==> src/rtl/serial_pair_receiver_if.sv <==
// Handshake and data bundle between the dual shift-register pair, this
// receiver and its consumer.
interface serial_pair_receiver_if;
    logic       Start;
    logic       A_In;
    logic       B_In;
    logic       Ack;
    logic       Shift_En;
    logic       Busy;
    logic       Valid;
    logic [2:0] Count;
    logic [7:0] A_Data;
    logic [7:0] B_Data;

    // Receiver side
    modport slave (
        input  Start,
        input  A_In,
        input  B_In,
        input  Ack,
        output Shift_En,
        output Busy,
        output Valid,
        output Count,
        output A_Data,
        output B_Data
    );

    // Requester / sender / consumer side
    modport master (
        output Start,
        output A_In,
        output B_In,
        output Ack,
        input  Shift_En,
        input  Busy,
        input  Valid,
        input  Count,
        input  A_Data,
        input  B_Data
    );
endinterface

==> src/rtl/serial_pair_receiver.sv <==
// Two-lane LSB-first serial-to-parallel receiver: drives the shared shift
// enable for eight cycles, assembles both bytes, then holds them until Ack.
module serial_pair_receiver (
    input  logic                  Clk,
    input  logic                  Reset_n,
    serial_pair_receiver_if.slave bus
);

    typedef enum logic [1:0] {
        IDLE  = 2'd0,
        SHIFT = 2'd1,
        DONE  = 2'd2
    } state_t;

    state_t     state;
    state_t     state_next;
    logic [7:0] shreg_a;
    logic [7:0] shreg_b;
    logic [7:0] data_a;
    logic [7:0] data_b;
    logic [2:0] count;
    logic       last_shift;

    assign last_shift = (count == 3'd7);

    always_ff @(posedge Clk or negedge Reset_n) begin
        if (!Reset_n) begin
            state <= IDLE;
        end else begin
            state <= state_next;
        end
    end

    always_comb begin
        state_next = state;
        unique case (state)
            IDLE:    if (bus.Start) state_next = SHIFT;
            SHIFT:   if (last_shift) state_next = DONE;
            DONE:    if (bus.Ack) state_next = IDLE;
            default: state_next = IDLE;
        endcase
    end

    // Count wraps 7->0 on the capture edge, so it already reads 0 in DONE.
    always_ff @(posedge Clk or negedge Reset_n) begin
        if (!Reset_n) begin
            shreg_a <= '0;
            shreg_b <= '0;
            data_a  <= '0;
            data_b  <= '0;
            count   <= '0;
        end else begin
            unique case (state)
                IDLE: begin
                    if (bus.Start) begin
                        count <= '0;
                    end
                end
                SHIFT: begin
                    shreg_a <= {bus.A_In, shreg_a[7:1]};
                    shreg_b <= {bus.B_In, shreg_b[7:1]};
                    count   <= count + 3'd1;
                    if (last_shift) begin
                        data_a <= {bus.A_In, shreg_a[7:1]};
                        data_b <= {bus.B_In, shreg_b[7:1]};
                    end
                end
                default: begin
                end
            endcase
        end
    end

    assign bus.Shift_En = (state == SHIFT);
    assign bus.Busy     = (state == SHIFT) || (state == DONE);
    assign bus.Valid    = (state == DONE);
    assign bus.Count    = count;
    assign bus.A_Data   = data_a;
    assign bus.B_Data   = data_b;

endmodule

==> src/flat_wrapper.sv <==
// flat-port wrapper written by rule: the top's interface ports become plain ports
module serial_pair_receiver_flat 
  (Clk, Reset_n, bus_Start, bus_A_In, bus_B_In, bus_Ack, bus_Shift_En, bus_Busy, bus_Valid, bus_Count, bus_A_Data, bus_B_Data);
  serial_pair_receiver_if bus_i ();
  input  logic Clk;
  input  logic Reset_n;
  input wire logic [$bits(bus_i.Start)-1:0] bus_Start;
  input wire logic [$bits(bus_i.A_In)-1:0] bus_A_In;
  input wire logic [$bits(bus_i.B_In)-1:0] bus_B_In;
  input wire logic [$bits(bus_i.Ack)-1:0] bus_Ack;
  output wire logic [$bits(bus_i.Shift_En)-1:0] bus_Shift_En;
  output wire logic [$bits(bus_i.Busy)-1:0] bus_Busy;
  output wire logic [$bits(bus_i.Valid)-1:0] bus_Valid;
  output wire logic [$bits(bus_i.Count)-1:0] bus_Count;
  output wire logic [$bits(bus_i.A_Data)-1:0] bus_A_Data;
  output wire logic [$bits(bus_i.B_Data)-1:0] bus_B_Data;
  assign bus_i.Start = bus_Start;
  assign bus_i.A_In = bus_A_In;
  assign bus_i.B_In = bus_B_In;
  assign bus_i.Ack = bus_Ack;
  assign bus_Shift_En = bus_i.Shift_En;
  assign bus_Busy = bus_i.Busy;
  assign bus_Valid = bus_i.Valid;
  assign bus_Count = bus_i.Count;
  assign bus_A_Data = bus_i.A_Data;
  assign bus_B_Data = bus_i.B_Data;
  serial_pair_receiver u_core (.Clk(Clk), .Reset_n(Reset_n), .bus(bus_i));
endmodule
==> config.mk <==
export PLATFORM = asap7
export DESIGN_NAME = serial_pair_receiver_flat
export DESIGN_NICKNAME = d
export VERILOG_FILES = /design/src/rtl/serial_pair_receiver_if.sv /design/src/rtl/serial_pair_receiver.sv /design/src/flat_wrapper.sv
export SDC_FILE = /design/constraint.sdc
export NUM_CORES = 1
export LEC_CHECK = 0
export ABC_CLOCK_PERIOD_IN_PS = 330
export CORE_MARGIN = 1
export CORE_UTILIZATION = 40
export CORNER = TC
export DETAILED_ROUTE_END_ITERATION = 10
export DONT_BUFFER_PORTS = 1
export GPL_ROUTABILITY_DRIVEN = 0
export PLACE_DENSITY = 0.6
export SETUP_SLACK_MARGIN = 15.0
export SYNTH_ARGS = -nofsm -noshare
export SYNTH_HDL_FRONTEND = slang
export SYNTH_SLANG_ARGS = --single-unit
==> constraint.sdc <==
# times in ps, capacitances in fF
create_clock -name Clk -period 330 [get_ports Clk]
set_clock_uncertainty 20 [all_clocks]
set_input_delay 82.5 -clock Clk [delete_from_list [all_inputs] [get_ports Clk]]
set_output_delay 82.5 -clock Clk [all_outputs]
set_load 1 [all_outputs]
==> results.json, run 1 <==
{
  "cts.sink_count": 35,
  "via_per_inst": 5.46,
  "preCtsSetupSlack_ps": 31.7,
  "track_usage_pct": 5.25,
  "start_util_pct": 41.5,
  "worstMarginPinSlew_ps": 149,
  "drv_cap": 0,
  "regArea_um2": 13.3,
  "yosysTopAreaCell": "DFFASRHQNx1",
  "netSwitchingPower_mw": 0.228,
  "slew_headroom_pct": 53.3,
  "drive_gt1_share_pct": 23.6,
  "grt_first_pass_wirelength_um": 650,
  "crit_path_start_kind": "flop",
  "required_ps": 343,
  "numCtsBuffers": 5,
  "synth.distinct_cells": 25,
  "run_status": "complete, no violations",
  "antenna_cells": 0,
  "hold_path_class": "in2reg",
  "cts_max_level": 2,
  "switching_share_pct": 38.4,
  "clockRootBuffer": "BUFx2",
  "row_count": 28,
  "drt-m2-wl_um": 142,
  "yosys.area.top_type_share_pct": 54.8,
  "core_um2": 58.4,
  "power_frac_seq_pct": 45.9,
  "finalHoldViolations": 0,
  "drt-initial-drc-count": 1,
  "finalSetupTns_ps": 0,
  "synthTopCellsByArea": "DFFASRHQNx1, AOI21x1, AND2x4",
  "max_freq_mhz": 3340,
  "cts_tree": "built",
  "area_growth_syn_to_layout_pct": 14.6,
  "wl_m4_um": 38,
  "setup_viol": 0,
  "synthCells": 147,
  "post-route-period-util_pct": 90.9,
  "p_leak_nw": 16.8,
  "drc": 0,
  "io_pins": 28,
  "p_per_area_nw_per_um2": 21300,
  "critical-path-top-delay-family": "simple AND/OR/NAND/NOR gates",
  "clk_latency_ps": 52,
  "dp.cells": 233,
  "nFillCells": 291,
  "synth_area_um2": 24.2,
  "firstDrtPassIters": 2,
  "path_class": "reg2reg",
  "clock_path_buffers": 2,
  "ys_warn_count": 1,
  "rsz0062_at_grt": "false",
  "cp.arrival_ps": 313,
  "internal_power_mw": 0.365,
  "ys_seq_area_share_pct": 54.8,
  "power_frac_comb_pct": 43.4,
  "wl_um": 377,
  "slowest_delay_ps": 81,
  "hpwl_um": 290,
  "vdd_ir_drop_max_uv": 3730,
  "path_cells": "BUFx3 -> OR5x1 -> BUFx6f -> AND2x2 -> AOI21x1",
  "nets": 196,
  "num_vias": 1348,
  "port_buffers": 0,
  "end_kind": "flop",
  "die_area_um2": 95.7,
  "worst_slack_ps": 30.2,
  "avgSynthCellArea_um2": 0.165,
  "die_width_um": 9.78,
  "clkTransAtPathRegs_ps": 34,
  "final_cells": 247,
  "path_buf_inv": 2,
  "multi_input_comb_area_um2": 8.47,
  "overflow": 0,
  "wl_m3_um": 183,
  "ys_seq_elements": 35,
  "grt_max_degree": 36,
  "cp_max_fo": 11,
  "die_y_um": 9.78,
  "antenna_left": 0,
  "clkPwrFrac_pct": 10.7,
  "grt_pass1_vias": 1332,
  "slew_viol_final": 0,
  "crit_slowest_cell": "DFFASRHQNx1",
  "min_period_ps": 300,
  "wl_per_cell_um": 1.53
}
[through the flow]
step	hold slack, ps	area, um2	power (mW)	util, %
floorplan	38.8	25.7	0.512	-
global placement	40.7	26.6	0.525	45.6
detailed placement	41.3	26.6	0.529	45.6
CTS	6.06	27.5	0.596	47.2
global route	4.18	27.8	0.620	47.6
finish	8.27	27.8	0.593	47.6
[cell usage in the layout, fill, tap and decap left out]
master / count
OAI21x1: 1
AO21x1: 5
OAI22x1: 2
INVx1: 20
NAND2x1: 1
INVx3: 2
BUFx3: 8
DFFASRHQNx1: 35
OR5x1: 1
BUFx6f: 2
TIEHIx1: 35
OR4x1: 2
OR3x1: 1
BUFx2: 7
NOR2x1: 4
AND3x1: 13
INVx4: 2
INVx2: 1
AND2x2: 8
NAND2x2: 2
OA21x2: 3
AOI21x1: 26
INVx5: 1
AND2x4: 9
[Yosys cell counts, drive strengths merged]
cell / n
TIEHI: 1
AND2: 17
AO21: 5
BUF: 10
NAND2: 3
AND3: 13
OAI22: 2
AOI21: 26
OR4: 2
INV: 23
OR3: 1
OR5: 1
OA21: 3
NOR2: 4
DFFASRHQN: 35
OAI21: 1
[cells by family after synthesis]
logic type / Yosys count / synth area share (%)
AOI/OAI and AO/OA: 37 / 17.3
other: 1 / 0.181
DFF: 35 / 54.8
buffers and inverters: 33 / 10.3
and+or+nand+nor: 41 / 17.4
[path summary, 6_finish.rpt]
check	startpoint	end	slack [ps]	cells after the start
max	u_core.state[0]	u_core.bus.A_Data[4]	30	5
min	bus_B_In	u_core.shreg_b[7]	8	1
max reg2reg	u_core.state[0]	u_core.bus.A_Data[4]	30	5
min reg2reg	u_core.shreg_b[1]	u_core.bus.B_Data[0]	34	1
max in group asynchronous	Reset_n	u_core.shreg_a[3]	224	1
min in group asynchronous	Reset_n	u_core.bus.Count[0]	31	1
[layout make-up]
type | instances | area share, %
repair buffers | 12 | 4.10
clock buffers | 5 | 1.31
tie cells | 35 | 5.51
multi-input cells | 78 | 30.5
flip-flops and latches | 35 | 47.8
well taps | 56 | 5.88
inverters | 23 | 4.04
clock inverters | 3 | 0.840
[flip-flops by register name, indices dropped and copies added (netlist names)]
signal / flops
u_core.state: 2
u_core.bus.B_Data: 8
u_core.shreg_b: 7
u_core.shreg_a: 7
u_core.bus.Count: 3
u_core.bus.A_Data: 8
[metal layers]
metal	track usage, %	share of wire (%)
M6	0	0
M3	9.66	49
M2	11.7	38
M4	2.72	10
M7	0	0
M5	1.83	3.4
[repair_timing]
item	in CTS	in global routing
hold buffers	2	0
endpoints found under the setup margin	2	2
resized for setup	0	1
endpoints found under the hold margin	36	0
setup buffers	2	2
[power groups by stage]
stage	clock (mW)	sequential (mW)	combinational, mW
final	0.0634	0.272	0.257
after detailed placement	0	0.281	0.248
after CTS	0.0652	0.274	0.256
after global routing	0.0691	0.278	0.273
after global placement	0	0.279	0.246
after floorplan	0	0.270	0.242
Power figures use the tool's default switching activity.
==> run 2, diff against run 1 <==
- RECOVER_POWER: not set -> 50
==> run 2 against run 1 <==
Effect of this change: hold slack about the same; flip-flop and latch count unchanged; non-clock buffer count unchanged; highest routed layer unchanged; wire length increased by 0.27%; count of clock-buffer cells in the layout unchanged; register-to-register slack got worse by 3 ps; total power decreased by 0.58%; cell count unchanged; critical path depth decreased by 2.
==> results.json, run 2 (synthesis results as in run 1) <==
{
  "io_pins": 28,
  "vdd_ir_drop_max_uv": 3790,
  "critical-path-top-delay-family": "flip-flops",
  "numCtsBuffers": 5,
  "die_area_um2": 95.7,
  "hold_path_class": "in2reg",
  "clock_path_buffers": 2,
  "crit_slowest_cell": "DFFASRHQNx1",
  "antenna_left": 0,
  "track_usage_pct": 5.25,
  "run_status": "complete, no violations",
  "via_per_inst": 5.50,
  "nets": 196,
  "cts_tree": "built",
  "row_count": 28,
  "internal_power_mw": 0.362,
  "end_kind": "primary output",
  "core_um2": 58.4,
  "cp_max_fo": 7,
  "wl_um": 378,
  "setup_viol": 0,
  "post-route-period-util_pct": 92.7,
  "clockRootBuffer": "BUFx2",
  "grt_max_degree": 36,
  "worstHoldStart": "bus_B_In",
  "finalSetupTns_ps": 0,
  "clk_latency_ps": 52,
  "cts.sink_count": 35,
  "wl_m3_um": 184,
  "required_ps": 228,
  "die_y_um": 9.78,
  "path_class": "reg2out",
  "firstDrtPassIters": 2,
  "p_leak_nw": 16.6,
  "power_frac_seq_pct": 46.2,
  "min_period_ps": 306,
  "worstMarginPinSlew_ps": 151,
  "path_buf_inv": 2,
  "r2r_cells": 5,
  "wl_per_cell_um": 1.53,
  "hpwl_um": 290,
  "rr_endpoint": "u_core.bus.A_Data[4]",
  "drv_cap": 0,
  "max_freq_mhz": 3270,
  "wl_m4_um": 37,
  "area_growth_syn_to_layout_pct": 14.1,
  "drt-m2-wl_um": 144,
  "power_frac_comb_pct": 43.1,
  "start_util_pct": 41.5,
  "layout_common_cells": "DFFASRHQNx1, TIEHIx1, AOI21x1, INVx1, AND3x1",
  "drc": 0,
  "final_util_pct": 47.4,
  "crit_path_start_kind": "flop",
  "drt-initial-drc-count": 1,
  "switching_share_pct": 38.5,
  "finalHoldViolations": 0,
  "slew_viol_final": 0,
  "slew_headroom_pct": 52.7,
  "antenna_cells": 0,
  "netSwitchingPower_mw": 0.227,
  "holdPathStages": 1,
  "overflow": 0,
  "grt_pass1_vias": 1332,
  "clkPwrFrac_pct": 10.8,
  "port_buffers": 0,
  "whs_endpoint": "u_core.shreg_b[7]",
  "regToRegSetupSlack_ps": 27,
  "cts_max_level": 2,
  "num_vias": 1358,
  "worst_r2r_startpoint": "u_core.state[0]",
  "p_per_area_nw_per_um2": 21300,
  "slowest_delay_ps": 75,
  "drive_gt1_share_pct": 23.0,
  "die_width_um": 9.78,
  "grt_first_pass_wirelength_um": 650,
  "cp.arrival_ps": 203,
  "clkTransAtPathRegs_ps": 34,
  "rsz0062_at_grt": "false",
  "path_cells": "BUFx2 -> NAND2x1 -> INVx5"
}
==> run 2: metrics by stage <==
| stage | setup WS, ps | power, mW | instance area (um2) | hold WS, ps | std cells |
|---|---|---|---|---|---|
| floorplan | 74.5 | 0.512 | 25.7 | 38.8 | 181 |
| global placement | 39.4 | 0.525 | 26.6 | 40.7 | 233 |
| detailed placement | 31.7 | 0.529 | 26.6 | 41.3 | 233 |
| CTS | 23.7 | 0.596 | 27.5 | 6.06 | 245 |
| global route | 12.2 | 0.616 | 27.6 | 4.18 | 247 |
| finish | 24.0 | 0.589 | 27.6 | 8.29 | 247 |
==> run 2: cell type report <==
cell class                 count  area, um2
clock inverter                 3      0.233
multi-input combinational     78       8.41
tie                           35       1.53
sequential                    35       13.3
inverter                      23       1.12
clock buffer                   5      0.365
tap                           56       1.63
fill                         291       30.7
timing repair buffer          12       1.08
==> run 2: worst max-delay path by stage <==
stage / start / cells past startpoint / slack (ps) / end
after global routing: u_core.state[1] / 3 / 12 / bus_Shift_En
after CTS: u_core.state[1] / 3 / 24 / bus_Busy
after detailed placement: u_core.state[0] / 6 / 32 / u_core.bus.B_Data[1]
after floorplan: u_core.state[1] / 6 / 74 / u_core.bus.B_Data[1]
after global placement: u_core.state[0] / 6 / 39 / u_core.bus.B_Data[1]
final: u_core.state[1] / 3 / 24 / bus_Shift_En
==> run 2: worst register-to-register path: stages, from the launching register on <==
cell,delay [ps]
DFFASRHQNx1,80
BUFx2,36
OR5x1,74
BUFx6f,37
AND2x2,26
AOI21x1,12
==> run 2: metal layers <==
layer	track usage, %	share of wire, %
M2	11.7	38
M3	9.66	49
M4	2.72	9.8
M5	1.83	3.4
M6	0	0
M7	0	0
==> run 2: repair_timing <==
action,CTS,global route
setup buffers,2,2
gates resized for setup,0,1
hold endpoints to repair,36,0
hold buffers,2,0
endpoints found under the setup margin,2,2
==> run 2: power by group through the flow <==
stage / clock network (mW) / logic (mW) / registers, mW
CTS: 0.0652 / 0.256 / 0.274
detailed placement: 0 / 0.248 / 0.281
floorplan: 0 / 0.242 / 0.270
global placement: 0 / 0.246 / 0.279
global route: 0.0691 / 0.269 / 0.278
finish: 0.0634 / 0.254 / 0.272
==> run 3, diff against run 2 <==
- CORE_ASPECT_RATIO: not set -> 2
==> run 3 against run 2 <==
Effect of this change: critical path depth unchanged; utilization increased by 1.9 points; fmax increased by 0.91%; wire length increased by 4.8%; cell count increased by 11%; combinational power increased by 4%; register-to-register slack improved by 19 ps; largest power group unchanged; highest routed layer unchanged.
==> results.json, run 3 (synthesis results as in run 1) <==
{
  "antenna_cells": 0,
  "firstDrtPassIters": 2,
  "nFillCells": 321,
  "slew_viol_final": 0,
  "nets": 199,
  "finalSetupTns_ps": 0,
  "die_area_um2": 97.6,
  "whs_ps": 9.84,
  "cts_tree": "built",
  "hold_path_class": "in2reg",
  "slowest_delay_ps": 74,
  "wl_per_cell_um": 1.45,
  "path_class": "reg2out",
  "finalHoldViolations": 0,
  "cts.sink_count": 35,
  "wl_um": 396,
  "row_count": 40,
  "grt_pass1_vias": 1394,
  "clkTransAtPathRegs_ps": 20,
  "die_width_um": 7.50,
  "cp_max_fo": 5,
  "post-route-period-util_pct": 91.9,
  "final_cells": 274,
  "max_freq_mhz": 3300,
  "preCtsSetupSlack_ps": 45.5,
  "port_buffers": 0,
  "p_leak_nw": 17.6,
  "drv_cap": 0,
  "crit_slowest_cell": "DFFASRHQNx1",
  "clk_latency_ps": 55,
  "crit_path_start_kind": "flop",
  "worstMarginPinSlew_ps": 150,
  "regArea_um2": 13.3,
  "clock_path_buffers": 2,
  "antenna_left": 0,
  "slew_headroom_pct": 53.1,
  "via_per_inst": 5.03,
  "vdd_ir_drop_max_uv": 8280,
  "core_um2": 58.9,
  "layout_common_cells": "DFFASRHQNx1, TIEHIx1, AOI21x1, INVx1, AND3x1",
  "cts_max_level": 2,
  "wl_m3_um": 226,
  "drt-m2-wl_um": 122,
  "hpwl_um": 304,
  "multi_input_comb_area_um2": 8.41,
  "area_growth_syn_to_layout_pct": 19.6,
  "wl_m4_um": 30,
  "path_cells": "BUFx3 -> NAND2x1 -> INVx1",
  "track_usage_pct": 5.45,
  "start_util_pct": 41.1,
  "end_kind": "primary output",
  "io_pins": 28,
  "cp.arrival_ps": 201,
  "overflow": 0,
  "drt-initial-drc-count": 25,
  "run_status": "complete, no violations",
  "dp.cells": 257,
  "min_period_ps": 303,
  "required_ps": 228,
  "p_per_area_nw_per_um2": 21800,
  "grt_max_degree": 36,
  "clockRootBuffer": "BUFx4",
  "die_y_um": 13.0,
  "setup_viol": 0,
  "drive_gt1_share_pct": 24.2,
  "worst_slack_ps": 26.8,
  "numCtsBuffers": 5,
  "grt_first_pass_wirelength_um": 662,
  "num_vias": 1379,
  "final_util_pct": 49.2,
  "rsz0062_at_grt": "false",
  "drc": 0
}
## run 3: power breakdown
group | switching (mW) | internal, mW
registers | 0.0583 | 0.219
logic | 0.128 | 0.136
clock network | 0.0402 | 0.0504
total | 0.226 | 0.405
## run 3: what timing repair did
action / CTS / global route
hold buffers: 2 / 0
setup buffers: 2 / 5
resized for setup: 2 / 0
endpoints found under the setup margin: 1 / 1
pin swaps: 1 / 1
hold endpoints to repair: 36 / 0
## run 3: through the flow
stage	cell area [um2]	power, mW
detailed placement	27.3	0.527
global route	29.0	0.659
finish	29.0	0.631
CTS	28.6	0.625
floorplan	25.7	0.512
global placement	27.3	0.521
## run 3: final timing paths
| path | startpoint | to | slack [ps] | depth (start not counted) |
|---|---|---|---|---|
| max | u_core.state[0] | bus_Valid | 27 | 3 |
| min in group asynchronous | Reset_n | u_core.bus.Count[0] | 31 | 1 |
| max reg2reg | u_core.state[0] | u_core.bus.B_Data[0] | 46 | 5 |
| min | bus_B_In | u_core.shreg_b[7] | 10 | 1 |
| min reg2reg | u_core.shreg_b[1] | u_core.bus.B_Data[0] | 39 | 1 |
| max in group asynchronous | Reset_n | u_core.bus.A_Data[1] | 226 | 1 |
## run 3: worst max-delay path, delay by kind of cell (launching register included)
family                 cells  cell delay (ps)
buffers and inverters      2               49
AND/OR/NAND/NOR            1               22
flip-flops                 1               74
## run 3: routing by layer
layer  global-route usage, %  part of all wire [%]
M7                         0                     0
M6                         0                     0
M5                      2.46                   4.0
M4                      2.63                   7.6
M3                      12.1                    57
M2                      9.43                    31
## run 3: layout make-up
type,count,area share [%]
Tie cell,35,5.28
Clock buffer,8,3.22
Tap cell,80,8.05
Timing Repair Buffer,15,4.78
Sequential cell,35,45.8
Inverter,23,3.87
Multi-Input combinational cell,78,29.0
